$ cat src/rtl/jk_seq_pkg.sv
// Shared types for the JK register sequencer: command opcodes, controller
// states and the per-bit drive action applied to each JK cell.
package jk_seq_pkg;

    typedef enum logic [2:0] {
        OP_NOP    = 3'd0,
        OP_LOAD   = 3'd1,
        OP_CLEAR  = 3'd2,
        OP_PRESET = 3'd3,
        OP_TOGGLE = 3'd4,
        OP_SHIFT  = 3'd5,
        OP_COUNT  = 3'd6,
        OP_RSVD   = 3'd7
    } op_t;

    typedef enum logic [1:0] {
        IDLE   = 2'd0,
        DRIVE  = 2'd1,
        VERIFY = 2'd2,
        FIN    = 2'd3
    } state_t;

    typedef enum logic [1:0] {
        HOLD = 2'd0,
        SET  = 2'd1,
        RST  = 2'd2,
        TGL  = 2'd3
    } act_t;

    // True when the command needs at least one DRIVE cycle.
    function automatic logic op_drives(op_t op, logic steps_zero);
        case (op)
            OP_LOAD, OP_CLEAR, OP_PRESET, OP_TOGGLE, OP_SHIFT: return 1'b1;
            OP_COUNT: return !steps_zero;
            default:  return 1'b0;
        endcase
    endfunction

endpackage

$ cat src/rtl/jk_register_sequencer_if.sv
// Command handshake and JK bank drive/readback bundle for the sequencer.
// master = command source plus bank; slave = the sequencer itself.
interface jk_register_sequencer_if #(
    parameter int WIDTH = 4,
    parameter int CNT_W = 8
);
    logic             cmd_valid;
    logic             cmd_ready;
    logic [2:0]       cmd_op;
    logic [WIDTH-1:0] cmd_data;
    logic [CNT_W-1:0] cmd_steps;
    logic [WIDTH-1:0] bank_q;
    logic [WIDTH-1:0] bank_qn;
    logic [WIDTH-1:0] bank_j;
    logic [WIDTH-1:0] bank_k;
    logic             bank_preset_n;
    logic             bank_clear_n;
    logic             done;
    logic             err_cmd;
    logic             err_mismatch;

    modport master (
        output cmd_valid, cmd_op, cmd_data, cmd_steps, bank_q, bank_qn,
        input  cmd_ready, bank_j, bank_k, bank_preset_n, bank_clear_n,
               done, err_cmd, err_mismatch
    );

    modport slave (
        input  cmd_valid, cmd_op, cmd_data, cmd_steps, bank_q, bank_qn,
        output cmd_ready, bank_j, bank_k, bank_preset_n, bank_clear_n,
               done, err_cmd, err_mismatch
    );
endinterface

$ cat src/rtl/jk_drive_encoder.sv
// Combinational map from (op, current Q, data) to per-bit JK actions, the
// J/K/preset/clear drive and the value the bank should hold afterwards.
module jk_drive_encoder
    import jk_seq_pkg::*;
#(
    parameter int WIDTH = 4
) (
    input  op_t              op,
    input  logic [WIDTH-1:0] q,
    input  logic [WIDTH-1:0] data,
    output logic [WIDTH-1:0] j,
    output logic [WIDTH-1:0] k,
    output logic [WIDTH-1:0] exp_q,
    output logic             preset_n,
    output logic             clear_n
);

    act_t act [WIDTH];
    logic carry;

    always_comb begin
        carry    = 1'b1;
        preset_n = 1'b1;
        clear_n  = 1'b1;
        for (int i = 0; i < WIDTH; i++) begin
            act[i] = HOLD;
        end

        case (op)
            OP_LOAD: begin
                for (int i = 0; i < WIDTH; i++) begin
                    act[i] = data[i] ? SET : RST;
                end
            end
            OP_CLEAR:  clear_n  = 1'b0;
            OP_PRESET: preset_n = 1'b0;
            OP_TOGGLE: begin
                for (int i = 0; i < WIDTH; i++) begin
                    act[i] = data[i] ? TGL : HOLD;
                end
            end
            OP_SHIFT: begin
                act[0] = data[0] ? SET : RST;
                for (int i = 1; i < WIDTH; i++) begin
                    act[i] = q[i-1] ? SET : RST;
                end
            end
            OP_COUNT: begin
                // Ripple-carry: a bit toggles when every lower bit is 1.
                for (int i = 0; i < WIDTH; i++) begin
                    act[i] = carry ? TGL : HOLD;
                    carry  = carry & q[i];
                end
            end
            default: ;
        endcase
    end

    always_comb begin
        j     = '0;
        k     = '0;
        exp_q = q;
        for (int i = 0; i < WIDTH; i++) begin
            case (act[i])
                SET:     begin j[i] = 1'b1; k[i] = 1'b0; exp_q[i] = 1'b1;  end
                RST:     begin j[i] = 1'b0; k[i] = 1'b1; exp_q[i] = 1'b0;  end
                TGL:     begin j[i] = 1'b1; k[i] = 1'b1; exp_q[i] = ~q[i]; end
                default: begin j[i] = 1'b0; k[i] = 1'b0; exp_q[i] = q[i];  end
            endcase
        end
        if (!clear_n) begin
            exp_q = '0;
        end else if (!preset_n) begin
            exp_q = '1;
        end
    end

endmodule

$ cat src/rtl/jk_register_sequencer.sv
// Command sequencer for an external bank of JK flip-flops with readback check.
// Optional build macro JK_SEQ_VERIFY_EN enables the VERIFY state and err_mismatch.
//
// state  | meaning
// IDLE   | cmd_ready high, waiting for cmd_valid
// DRIVE  | registered J/K/preset/clear presented; bank samples at end of cycle
// VERIFY | compare bank_q with expected value and bank_qn with ~bank_q
// FIN    | done pulse; cmd_ready returns the next cycle
module jk_register_sequencer
    import jk_seq_pkg::*;
#(
    parameter int WIDTH = 4,
    parameter int CNT_W = 8
) (
    input  logic                    input_clock1_c_1,
    input  logic                    input_reset_rst_2,
    jk_register_sequencer_if.slave  bus
);

    state_t           state;
    op_t              op_r;
    logic [WIDTH-1:0] data_r;
    logic [WIDTH-1:0] exp_r;
    logic [CNT_W-1:0] step_cnt;
    logic             ready_r;
    logic             done_r;
    logic             err_cmd_r;
    logic             err_mm_r;
    logic [WIDTH-1:0] j_r;
    logic [WIDTH-1:0] k_r;
    logic             preset_n_r;
    logic             clear_n_r;

    op_t              op_in;
    op_t              op_sel;
    logic [WIDTH-1:0] data_sel;
    logic [WIDTH-1:0] q_sel;
    logic [WIDTH-1:0] enc_j;
    logic [WIDTH-1:0] enc_k;
    logic [WIDTH-1:0] enc_exp;
    logic             enc_preset_n;
    logic             enc_clear_n;
    logic             accept;

    assign op_in    = op_t'(bus.cmd_op);
    assign accept   = bus.cmd_valid && ready_r;
    assign op_sel   = (state == IDLE) ? op_in : op_r;
    assign data_sel = (state == IDLE) ? bus.cmd_data : data_r;

`ifdef JK_SEQ_VERIFY_EN
    logic verify_ok;
    assign q_sel     = bus.bank_q;
    assign verify_ok = (bus.bank_q == exp_r) && (bus.bank_qn == ~bus.bank_q);
`else
    // Back-to-back DRIVE cycles: the bank updates on the same edge the next
    // drive is registered, so the next step is computed from the prediction.
    logic unused_qn;
    assign q_sel     = (state == DRIVE) ? exp_r : bus.bank_q;
    assign unused_qn = ^bus.bank_qn;
`endif

    jk_drive_encoder #(.WIDTH(WIDTH)) u_enc (
        .op       (op_sel),
        .q        (q_sel),
        .data     (data_sel),
        .j        (enc_j),
        .k        (enc_k),
        .exp_q    (enc_exp),
        .preset_n (enc_preset_n),
        .clear_n  (enc_clear_n)
    );

    always_ff @(posedge input_clock1_c_1) begin
        if (input_reset_rst_2) begin
            state      <= IDLE;
            op_r       <= OP_NOP;
            data_r     <= '0;
            exp_r      <= '0;
            step_cnt   <= '0;
            ready_r    <= 1'b0;
            done_r     <= 1'b0;
            err_cmd_r  <= 1'b0;
            err_mm_r   <= 1'b0;
            j_r        <= '0;
            k_r        <= '0;
            preset_n_r <= 1'b1;
            clear_n_r  <= 1'b1;
        end else begin
            j_r        <= '0;
            k_r        <= '0;
            preset_n_r <= 1'b1;
            clear_n_r  <= 1'b1;
            done_r     <= 1'b0;

            case (state)
                IDLE: begin
                    ready_r <= 1'b1;
                    if (accept) begin
                        ready_r   <= 1'b0;
                        op_r      <= op_in;
                        data_r    <= bus.cmd_data;
                        err_cmd_r <= (op_in == OP_RSVD);
                        err_mm_r  <= 1'b0;
                        step_cnt  <= (op_in == OP_COUNT) ? bus.cmd_steps : CNT_W'(1);
                        if (op_drives(op_in, bus.cmd_steps == '0)) begin
                            state      <= DRIVE;
                            j_r        <= enc_j;
                            k_r        <= enc_k;
                            preset_n_r <= enc_preset_n;
                            clear_n_r  <= enc_clear_n;
                            exp_r      <= enc_exp;
                        end else begin
                            state  <= FIN;
                            done_r <= 1'b1;
                        end
                    end
                end

                DRIVE: begin
                    step_cnt <= step_cnt - CNT_W'(1);
`ifdef JK_SEQ_VERIFY_EN
                    state <= VERIFY;
`else
                    if (step_cnt == CNT_W'(1)) begin
                        state  <= FIN;
                        done_r <= 1'b1;
                    end else begin
                        j_r        <= enc_j;
                        k_r        <= enc_k;
                        preset_n_r <= enc_preset_n;
                        clear_n_r  <= enc_clear_n;
                        exp_r      <= enc_exp;
                    end
`endif
                end

`ifdef JK_SEQ_VERIFY_EN
                VERIFY: begin
                    if (!verify_ok) begin
                        err_mm_r <= 1'b1;
                        state    <= FIN;
                        done_r   <= 1'b1;
                    end else if (step_cnt == '0) begin
                        state  <= FIN;
                        done_r <= 1'b1;
                    end else begin
                        state      <= DRIVE;
                        j_r        <= enc_j;
                        k_r        <= enc_k;
                        preset_n_r <= enc_preset_n;
                        clear_n_r  <= enc_clear_n;
                        exp_r      <= enc_exp;
                    end
                end
`endif

                FIN: begin
                    state   <= IDLE;
                    ready_r <= 1'b1;
                end

                default: state <= IDLE;
            endcase
        end
    end

    assign bus.cmd_ready     = ready_r;
    assign bus.bank_j        = j_r;
    assign bus.bank_k        = k_r;
    assign bus.bank_preset_n = preset_n_r;
    assign bus.bank_clear_n  = clear_n_r;
    assign bus.done          = done_r;
    assign bus.err_cmd       = err_cmd_r;
`ifdef JK_SEQ_VERIFY_EN
    assign bus.err_mismatch  = err_mm_r;
`else
    assign bus.err_mismatch  = 1'b0;
`endif

endmodule

$ cat src/flat_wrapper.sv
// flat-port wrapper written by rule: the top's interface ports become plain ports
module jk_register_sequencer_flat import jk_seq_pkg::*;
#(
    parameter int WIDTH = 4,
    parameter int CNT_W = 8
)
  (input_clock1_c_1, input_reset_rst_2, bus_cmd_valid, bus_cmd_op, bus_cmd_data, bus_cmd_steps, bus_bank_q, bus_bank_qn, bus_cmd_ready, bus_bank_j, bus_bank_k, bus_bank_preset_n, bus_bank_clear_n, bus_done, bus_err_cmd, bus_err_mismatch);
  jk_register_sequencer_if #(.WIDTH(WIDTH), .CNT_W(CNT_W)) bus_i ();
  input  logic input_clock1_c_1;
  input  logic input_reset_rst_2;
  input wire logic [$bits(bus_i.cmd_valid)-1:0] bus_cmd_valid;
  input wire logic [$bits(bus_i.cmd_op)-1:0] bus_cmd_op;
  input wire logic [$bits(bus_i.cmd_data)-1:0] bus_cmd_data;
  input wire logic [$bits(bus_i.cmd_steps)-1:0] bus_cmd_steps;
  input wire logic [$bits(bus_i.bank_q)-1:0] bus_bank_q;
  input wire logic [$bits(bus_i.bank_qn)-1:0] bus_bank_qn;
  output wire logic [$bits(bus_i.cmd_ready)-1:0] bus_cmd_ready;
  output wire logic [$bits(bus_i.bank_j)-1:0] bus_bank_j;
  output wire logic [$bits(bus_i.bank_k)-1:0] bus_bank_k;
  output wire logic [$bits(bus_i.bank_preset_n)-1:0] bus_bank_preset_n;
  output wire logic [$bits(bus_i.bank_clear_n)-1:0] bus_bank_clear_n;
  output wire logic [$bits(bus_i.done)-1:0] bus_done;
  output wire logic [$bits(bus_i.err_cmd)-1:0] bus_err_cmd;
  output wire logic [$bits(bus_i.err_mismatch)-1:0] bus_err_mismatch;
  assign bus_i.cmd_valid = bus_cmd_valid;
  assign bus_i.cmd_op = bus_cmd_op;
  assign bus_i.cmd_data = bus_cmd_data;
  assign bus_i.cmd_steps = bus_cmd_steps;
  assign bus_i.bank_q = bus_bank_q;
  assign bus_i.bank_qn = bus_bank_qn;
  assign bus_cmd_ready = bus_i.cmd_ready;
  assign bus_bank_j = bus_i.bank_j;
  assign bus_bank_k = bus_i.bank_k;
  assign bus_bank_preset_n = bus_i.bank_preset_n;
  assign bus_bank_clear_n = bus_i.bank_clear_n;
  assign bus_done = bus_i.done;
  assign bus_err_cmd = bus_i.err_cmd;
  assign bus_err_mismatch = bus_i.err_mismatch;
  jk_register_sequencer #(.WIDTH(WIDTH), .CNT_W(CNT_W)) u_core (.input_clock1_c_1(input_clock1_c_1), .input_reset_rst_2(input_reset_rst_2), .bus(bus_i));
endmodule
$ cat config.mk
export PLATFORM = asap7
export DESIGN_NAME = jk_register_sequencer_flat
export DESIGN_NICKNAME = d
export VERILOG_FILES = /design/src/rtl/jk_seq_pkg.sv /design/src/rtl/jk_register_sequencer_if.sv /design/src/rtl/jk_drive_encoder.sv /design/src/rtl/jk_register_sequencer.sv /design/src/flat_wrapper.sv
export SDC_FILE = /design/constraint.sdc
export NUM_CORES = 1
export LEC_CHECK = 0
export ABC_AREA = 0
export BUFFER_PORTS_ARGS = -buffer_cell BUFx4_ASAP7_75t_R
export CAP_MARGIN = 20
export CORE_MARGIN = 2
export CORE_UTILIZATION = 52
export CORNER = BC
export DETAILED_ROUTE_END_ITERATION = 10
export PLACE_DENSITY = 0.86
export SLEW_MARGIN = 20
export SYNTH_ARGS = -nofsm -noshare
export SYNTH_HDL_FRONTEND = slang
export SYNTH_HIERARCHICAL = 1
export SYNTH_MINIMUM_KEEP_SIZE = 0
export SYNTH_SLANG_ARGS = --single-unit
$ cat constraint.sdc
# times in ps, capacitances in fF
create_clock -name input_clock1_c_1 -period 260 [get_ports input_clock1_c_1]
set_input_delay 26 -clock input_clock1_c_1 [delete_from_list [all_inputs] [get_ports input_clock1_c_1]]
set_output_delay 26 -clock input_clock1_c_1 [all_outputs]
set_load 2 [all_outputs]
==> results by group, run 1 <==
Status
  • Status: finished, final reports clean

Drt
  • DR vias/cell: 6.75
  • Routed length per instance: 1.71 µm
  • Post-route ant nets: 0
  • TritonRoute pass-1 iters: 4
  • Residual DRC: 0
  • Detailed Route WL: 605 µm
  • Routed via count: 2389
  • Initial drt markers: 64

Finish
  • Final core occ: 62.6%
  • Finished Layout Cells: 354
  • Layout Nets: 324
  • Fillcell total: 313
  • Area grow syn2layout: 16.0%
  • Ratio of cells with drive above 1 in the final layout: 39.6%
  • Inserted Diodes: 0

Die
  • Die H: 11.8 µm
  • Die Area: 139 µm²
  • Initial Utilization: 53.9%
  • # rows: 28
  • Num ports: 40
  • Core Region: 58.4 µm²
  • Die Wd: 11.8 µm

Place
  • Final Wtd Congestion: 0.552
  • Worst slack, placed: 11.6 ps
  • Dpl hpwl: 485 µm
  • # port buffers: 33
  • Dpl cells: 346

Critical path
  • Arrival @ worst endpoint: 279 ps
  • Critical path type: reg2reg
  • Critical Path Start Type: register
  • Crit path largest cell delay: 59 ps
  • WP buf/inv: 0
  • Crit path cell chain: NAND2x1 > AO21x1 > AND2x4 > AND4x2 > AO211x2 > AO221x2 > OA211x2
  • Worst Setup End Kind: register
  • Worst Path Required: 292 ps
  • Worst-path fanout max: 8
  • Family with the most delay on the worst path: compound AO/OA/AOI/OAI gates
  • Slowest cell on the critical path: DFFHQNx1

Logic synthesis
  • Cells after Synth: 261
  • Avg Synthesized Cell Area: 0.121 µm²
  • Synthesized net count: 287
  • Number of synthesis warnings: 34
  • Mapped Area: 31.5 µm²

Pwr
  • Cell area power density: 16200 nW/µm²
  • Leak Pwr: 23.3 nW
  • Pwr Total: 0.000593 W
  • Max VDD drop: 3.48 mV

Clocking
  • CTS tree: done
  • CTS Sinks: 33
  • Worst-skew pair later-pin latency: 38 ps
  • Hold_buf cts: 1
  • CTS root buf: BUFx2
  • Gates resized, CTS repair: 0
  • Total clock buffers created by CTS: 5
  • Htree depth: 2
  • Clock Path Buffers: 2
  • Clk slew on worst S/H paths: 23 ps
  • # Post-CTS Setup Buffers: 0

STA
  • Fin crit share: 94.8%
  • Hold Violations, Final: 0
  • Final min period: 247 ps
  • Max Freq: 4.06 GHz
  • RSZ-0062 raised after global routing: false
  • Pins Over Slew Limit: 0
  • Layout Skew: 3.48 ps
  • Worst-margin pin slew: 61.7 ps
  • Final setup violation count: 0
  • Slew headroom: 80.7%
  • Worst setup margin: 13.4 ps
  • TNS Setup: 0 ps

Global routing
  • Grt peak-use layer: M2
  • Vias in the first global route: 2132
  • M3 Use GR: 9.96%
  • First-pass GRT wire length: 993 µm
  • M4 Usage GRT: 2.50%
  • M2 Usage GRT: 12.6%
  • GRT overflow: 0
  • GRT Overall Usage: 5.44%
  • Largest net degree at the start of global routing: 19

Flow run
  • Max-cap violations: 0

Hold path
  • Tightest Hold Check Type: in2reg
-- metrics by stage --
step / hold WS (ps) / area [µm²]
after floorplan: 20.7 / 31.5
after global placement: 35.5 / 35.9
after detailed placement: 35.6 / 35.9
after CTS: 9.89 / 36.5
after global routing: 9.51 / 36.5
final: 11.4 / 36.5
-- metal layers --
metal  vias up  wire length (µm)
M4          15                71
M7           -                 0
M1         973                 -
M6           0                 0
M3         140               275
M5           0                14
M2        1261               242
-- state kept, by name, summed over array words and instances, names as in the netlist --
signal,cells
u_core/step_cnt,8
u_core/bus.done,1
u_core/bus.err_cmd,1
u_core/bus.cmd_ready,1
u_core/bus.bank_j,4
u_core/op_r,3
u_core/state,2
u_core/bus.bank_clear_n,1
u_core/bus.bank_k,4
u_core/data_r,4
u_core/bus.bank_preset_n,1
u_core/exp_r,3
-- report_power, final --
group          internal (W)  switching (W)
clock             0.0000400      0.0000618
sequential         0.000216      0.0000148
combinational      0.000132       0.000129
-- area by class of cell --
| class | instances | area (µm²) | share of cell area (%) |
|---|---|---|---|
| well taps | 56 | 1.63 | 4.47 |
| repair buffers | 49 | 4.75 | 13.0 |
| clock buffers | 7 | 0.554 | 1.52 |
| inverters | 29 | 1.31 | 3.59 |
| tie cells | 1 | 0.0437 | 0.120 |
| multi-input cells | 179 | 18.6 | 51.0 |
| flip-flops and latches | 33 | 9.62 | 26.3 |
-- worst paths after layout --
path	from	endpoint	slack (ps)	depth (start not counted)
max	u_core/state[1]	u_core/exp_r[2]	13	7
max reg2reg	u_core/state[1]	u_core/exp_r[2]	13	7
min reg2reg	u_core/bus.err_cmd	u_core/bus.err_cmd	36	1
min	input_reset_rst_2	u_core/step_cnt[1]	11	3
-- cell usage in the layout, fill, tap and decap left out, drive strengths merged --
| master | n |
|---|---|
| AND2 | 18 |
| AND3 | 8 |
| AND4 | 9 |
| AND5 | 1 |
| AO21 | 25 |
| AO211 | 1 |
| AO22 | 2 |
| AO221 | 2 |
| AO32 | 5 |
| AOI21 | 5 |
| AOI211 | 4 |
| AOI22 | 1 |
| AOI221 | 1 |
| BUF | 56 |
| DFFHQN | 33 |
| INV | 29 |
| NAND2 | 32 |
| NOR2 | 9 |
| NOR3 | 3 |
| OA21 | 13 |
| OA211 | 13 |
| OA22 | 1 |
| OAI21 | 3 |
| OAI22 | 1 |
| OR2 | 4 |
| OR3 | 13 |
| OR4 | 2 |
| OR5 | 1 |
| TIELO | 1 |
| XNOR2 | 2 |
-- worst reg2reg max path, stage by stage, from the launching register on --
cell	delay [ps]
DFFHQNx1	59
NAND2x1	30
AO21x1	37
AND2x4	24
AND4x2	30
AO211x2	21
AO221x2	21
OA211x2	20
No activity file was read; power rests on OpenSTA's default activity.
==> inputs of run 2 (changes only) <==
- CELL_PAD_IN_SITES_DETAIL_PLACEMENT: not set -> 1
- CELL_PAD_IN_SITES_GLOBAL_PLACEMENT: not set -> 1
- CORE_UTILIZATION: 52 -> 40
- PLACE_DENSITY: 0.86 -> 0.85
==> results by group, run 2 (same netlist as run 1, synthesis figures left out) <==
Clocking
  • Clock Path Buffers: 2 (unchanged)
  • Total clock buffers created by CTS: 5 (unchanged)
  • CTS tree: done
  • CTS Sinks: 33 (unchanged)
  • Worst-skew pair later-pin latency: 39 ps (about the same)
  • Htree depth: 2 (unchanged)
  • Clk slew on worst S/H paths: 24 ps (about the same)
  • CTS root buf: BUFx2

STA
  • Hold Violations, Final: 0 (unchanged)
  • Max Freq: 4.13 GHz (+1.7%)
  • Worst-margin pin slew: 62.7 ps (+1.05 ps)
  • Fin crit share: 93.2% (-1.6 points)
  • Final min period: 242 ps (-4.13 ps)
  • Layout Skew: 3.36 ps (-0.114 ps)
  • Slew headroom: 80.4% (-0.33 points)
  • Final setup violation count: 0 (unchanged)
  • RSZ-0062 raised after global routing: false
  • Pins Over Slew Limit: 0 (unchanged)
  • TNS Setup: 0 ps (unchanged)

Place
  • Final Wtd Congestion: 0.540 (-2.2%)
  • Dpl hpwl: 518 µm (+6.7%)
  • # port buffers: 33 (unchanged)

Finish
  • Fillcell total: 527 (+68%)
  • Reg with most FFs: u_core/step_cnt
  • Inserted Diodes: 0 (unchanged)
  • Final core occ: 48.1% (-14 points)
  • Multi-input gate area: 18.6 µm² (unchanged)
  • Largest register FFs: 8 (unchanged)
  • FF+latch area: 9.62 µm² (unchanged)
  • Ratio of cells with drive above 1 in the final layout: 39.2% (-0.41 points)
  • Most frequent cells in the layout: BUFx4 (33), DFFHQNx1 (33), NAND2x1 (31)
  • Area grow syn2layout: 16.2%
  • Layout Nets: 322 (-0.62%)

Hold path
  • WHS Path Cells: 3 (unchanged)
  • Tightest Hold Check Type: in2reg

Global routing
  • GRT overflow: 0 (unchanged)
  • GRT Overall Usage: 4.86% (-0.58 points)
  • First-pass GRT wire length: 1.07 mm (+8.1%)
  • Vias in the first global route: 2242 (+5.2%)
  • Largest net degree at the start of global routing: 19 (unchanged)

Die
  • Core Region: 76.0 µm² (+30%)
  • Die H: 12.9 µm (+9.3%)
  • # rows: 32 (+14%)
  • Die Wd: 12.9 µm (+9.3%)
  • Die Area: 166 µm² (+19%)
  • Initial Utilization: 41.4% (-13 points)
  • Num ports: 40 (unchanged)

Pwr
  • Leak Pwr: 23.2 nW (-0.62%)
  • Max VDD drop: 3.10 mV (-11%)
  • Cell area power density: 16200 nW/µm² (-0.14%)

Critical path
  • R2R cell count: 9 (+2)
  • Setup crit start: u_core/state[0]
  • Worst Setup End Kind: register
  • Worst-path fanout max: 7 (-1)
  • Critical path type: reg2reg
  • Worst Path Required: 290 ps (-2 ps)
  • R2r setup slk: 18 ps (+4 ps)
  • Reg-to-Reg End: u_core/exp_r[2]
  • Critical Path Start Type: register
  • Arrival @ worst endpoint: 273 ps (-6 ps)
  • Worst Setup EP: u_core/exp_r[2]
  • R2R Path Start: u_core/state[0]

Drt
  • Initial drt markers: 57 (-11%)
  • Residual DRC: 0 (unchanged)
  • DR vias/cell: 6.53 (-3.2%)
  • Routed via count: 2351 (-1.6%)
  • Detailed Route WL: 650 µm (+7.4%)
  • Routed length per instance: 1.81 µm (+5.6%)
  • TritonRoute pass-1 iters: 3 (-1)
  • Post-route ant nets: 0 (unchanged)

Flow run
  • Max-cap violations: 0 (unchanged)

Status
  • Status: finished, final reports clean
## run 2: metal layers
layer	routed length [µm]	global-route usage (%)	share of wire (%)	vias to the layer above
M4	45	1.35	6.9	24
M7	0	0	0	-
M2	270	10.9	42	1264
M5	31	2.07	4.8	0
M3	302	9.31	46	94
M1	-	-	-	969
M6	0	0	0	0
## run 2: worst max-delay path, cell delays in order, from the launching register on
cell and delay [ps]:
DFFHQNx1 51, INVx2 17, NAND2x1 16, BUFx3 20
NOR2x1 7, AO21x1 26, AND4x2 34, AO211x2 21
AO221x2 21, OA211x2 19
## run 2: worst min-delay path by stage
stage                        from                 end  slack (ps)
2_1_floorplan   input_reset_rst_2  u_core/step_cnt[1]          21
4_1_cts         input_reset_rst_2  u_core/step_cnt[5]          10
6_report        input_reset_rst_2  u_core/step_cnt[5]          10
3_5_place_dp   u_core/bus.err_cmd  u_core/bus.err_cmd          36
5_1_grt         input_reset_rst_2  u_core/step_cnt[5]          10
3_3_place_gp   u_core/bus.err_cmd  u_core/bus.err_cmd          36
## run 2: power breakdown
part           internal (W)  switching, W  total, W
sequential         0.000216     0.0000141  0.000230
clock             0.0000400     0.0000642  0.000104
combinational      0.000130      0.000129  0.000259
## run 2: final cells by class
class	count	share of cell area, %
multi-input cells	179	50.9
flip-flops and latches	33	26.3
repair buffers	47	12.5
well taps	64	5.10
inverters	29	3.59
clock buffers	7	1.51
tie cells	1	0.120
## run 2: timing repair
action	CTS	global route
endpoints found under the hold margin	3	0
hold buffers	1	0
setup buffers	0	0
resized for setup	0	0
setup endpoints to repair	0	0
## run 2: metrics by stage
| step | setup WS, ps | total power, W | std cells | area (µm²) | hold slack (ps) |
|---|---|---|---|---|---|
| 2_1_floorplan | 10.2 | 0.000465 | 261 | 31.5 | 20.7 |
| 3_3_place_gp | 18.8 | 0.000494 | 352 | 36.0 | 36.1 |
| 3_5_place_dp | 16.9 | 0.000496 | 352 | 36.0 | 35.9 |
| 4_1_cts | 18.0 | 0.000594 | 360 | 36.6 | 10.1 |
| 5_1_grt | 11.5 | 0.000613 | 360 | 36.6 | 9.83 |
| 6_report | 17.6 | 0.000593 | 360 | 36.6 | 10.3 |
==> inputs of run 3 (changes only) <==
--- a/config.mk
+++ b/config.mk
@@ -17,3 +17,3 @@
 export PLACE_DENSITY = 0.85
-export SLEW_MARGIN = 20
+export SLEW_MARGIN = 5
 export SYNTH_ARGS = -nofsm -noshare
==> constraint.sdc (replaced) <==
# times in ps, capacitances in fF
create_clock -name input_clock1_c_1 -period 260 [get_ports input_clock1_c_1]
set_input_delay 13 -clock input_clock1_c_1 [delete_from_list [all_inputs] [get_ports input_clock1_c_1]]
set_output_delay 13 -clock input_clock1_c_1 [all_outputs]
set_load 2 [all_outputs]
==> results by group, run 3 (same netlist as run 1, synthesis figures left out) <==
Status
  • Status: finished, final reports clean

Critical path
  • Worst Setup End Kind: register
  • Worst-path fanout max: 7 (unchanged)
  • Crit path largest cell delay: 51 ps (about the same)
  • Worst Path Required: 290 ps (about the same)
  • Slowest cell on the critical path: DFFHQNx1
  • R2r setup slk: 19 ps (about the same)
  • Arrival @ worst endpoint: 272 ps (about the same)
  • Crit path cell chain: INVx2 > NAND2x1 > BUFx3 > NOR2x1 > AO21x1 > AND4x2 > AO211x2 > AO221x2 > OA211x2
  • Critical Path Start Type: register
  • Critical path type: reg2reg

Global routing
  • GRT Overall Usage: 4.90% (+0.039 points)
  • Vias in the first global route: 2300 (+2.6%)
  • Largest net degree at the start of global routing: 20 (+1)
  • First-pass GRT wire length: 1.08 mm (+0.28%)
  • GRT overflow: 0 (unchanged)

STA
  • Max Freq: 4.14 GHz (+0.46%)
  • Slew headroom: 72.8% (-7.6 points)
  • TNS Setup: 0 ps (unchanged)
  • Final min period: 241 ps (-1.10 ps)
  • Pins Over Slew Limit: 0 (unchanged)
  • Hold Violations, Final: 0 (unchanged)
  • Final setup violation count: 0 (unchanged)
  • Worst-margin pin slew: 86.9 ps (+24.2 ps)
  • Layout Skew: 3.40 ps (+0.0347 ps)
  • RSZ-0062 raised after global routing: false
  • Fin crit share: 92.8% (-0.42 points)
  • Worst setup margin: 18.7 ps (+1.10 ps)

Drt
  • Initial drt markers: 45 (-21%)
  • TritonRoute pass-1 iters: 2 (-1)
  • Routed length per instance: 1.79 µm (-1.1%)
  • Residual DRC: 0 (unchanged)
  • DR vias/cell: 6.53 (about the same)
  • Routed via count: 2384 (+1.4%)
  • Detailed Route WL: 652 µm (+0.31%)
  • Post-route ant nets: 0 (unchanged)

Finish
  • Layout Nets: 326 (+1.2%)
  • Most frequent cells in the layout: BUFx4 (33), DFFHQNx1 (33), NAND2x1 (31)
  • Area grow syn2layout: 17.3%
  • Reg with most FFs: u_core/step_cnt
  • Inserted Diodes: 0 (unchanged)
  • Largest register FFs: 8 (unchanged)
  • Final Cell Area: 36.9 µm² (+0.96%)
  • Ratio of cells with drive above 1 in the final layout: 40.2% (+1.0 points)

Clocking
  • CTS Sinks: 33 (unchanged)
  • Gates resized, CTS repair: 0 (unchanged)
  • CTS root buf: BUFx2
  • Worst-skew pair later-pin latency: 38 ps (about the same)
  • Total clock buffers created by CTS: 5 (unchanged)
  • Clock Path Buffers: 2 (unchanged)
  • Htree depth: 2 (unchanged)
  • CTS tree: done
  • Clk slew on worst S/H paths: 24 ps (about the same)

Die
  • Die Wd: 12.9 µm (unchanged)
  • Die Area: 166 µm² (unchanged)
  • # rows: 32 (unchanged)
  • Initial Utilization: 41.4% (unchanged)
  • Num ports: 40 (unchanged)
  • Core Region: 76.0 µm² (unchanged)
  • Die H: 12.9 µm (unchanged)

Pwr
  • Cell area power density: 16200 nW/µm² (about the same)
  • Leak Pwr: 23.4 nW (+0.87%)
  • Max VDD drop: 3.46 mV (+12%)

Place
  • # port buffers: 33 (unchanged)
  • Worst slack, placed: 15.8 ps (-1.12 ps)
  • Dpl hpwl: 510 µm (-1.4%)
  • Final Wtd Congestion: 0.540 (unchanged)
  • Post-DP Area: 35.9 µm² (-0.24%)

Hold path
  • Tightest Hold Check Type: in2reg

Flow run
  • Max-cap violations: 0 (unchanged)
## run 3: changes by cell type in the layout (fill, tap and decap cells not counted), sizes merged
cell,previous run,this run
BUF,54,58
INV,29,30
## run 3: repair_timing
item / 4_1_cts / 5_1_grt
endpoints found under the hold margin: 7 / 0
hold buffers: 6 / 0
setup buffers: 0 / 0
## run 3: power by group
| group | leakage, nW | switching (W) | internal (W) |
|---|---|---|---|
| Clock | 0.397 | 0.0000669 | 0.0000420 |
| Sequential | 5.32 | 0.0000142 | 0.000216 |
| Combinational | 17.7 | 0.000130 | 0.000131 |
| Total | 23.4 | 0.000211 | 0.000389 |
## run 3: worst paths after layout
check                       start              end  cells after the start
setup reg to reg  u_core/state[0]  u_core/exp_r[2]                      9
hold / removal      bus_cmd_op[1]   u_core/op_r[1]                      2
setup / recovery  u_core/state[0]  u_core/exp_r[2]                      9
hold reg to reg    u_core/op_r[0]   u_core/op_r[0]                      1
## run 3: worst max-delay path: cells and delay by family, from the launching register on
| family | cells | cell delay (ps) |
|---|---|---|
| AOI/OAI and AO/OA | 4 | 87 |
| and+or+nand+nor | 3 | 57 |
| DFF | 1 | 51 |
| buffers and inverters | 2 | 37 |
## run 3: layer usage
layer	wire length (µm)	GRT usage, %	vias to the layer above
M1	-	-	978
M2	257	10.9	1264
M3	312	9.57	117
M4	52	1.35	25
M5	30	2.02	0
M6	0	0	0
M7	0	0	-
## run 3: per-stage QoR
stage,total power (W),std cells,util [%],hold WS (ps)
after floorplan,0.000465,261,-,7.73
after detailed placement,0.000496,351,47.2,29.3
final,0.000599,365,48.6,1.98
after global routing,0.000620,365,48.6,0.278
after global placement,0.000493,351,47.2,29.3
after CTS,0.000601,365,48.6,1.49
## run 3: area by class of cell
class | instances | area, µm²
fill | 533 | 39.1
multi-input combinational | 179 | 18.6
sequential | 33 | 9.62
timing repair buffer | 51 | 4.86
tap | 64 | 1.87
inverter | 29 | 1.31
clock buffer | 7 | 0.554
clock inverter | 1 | 0.0729
tie | 1 | 0.0437
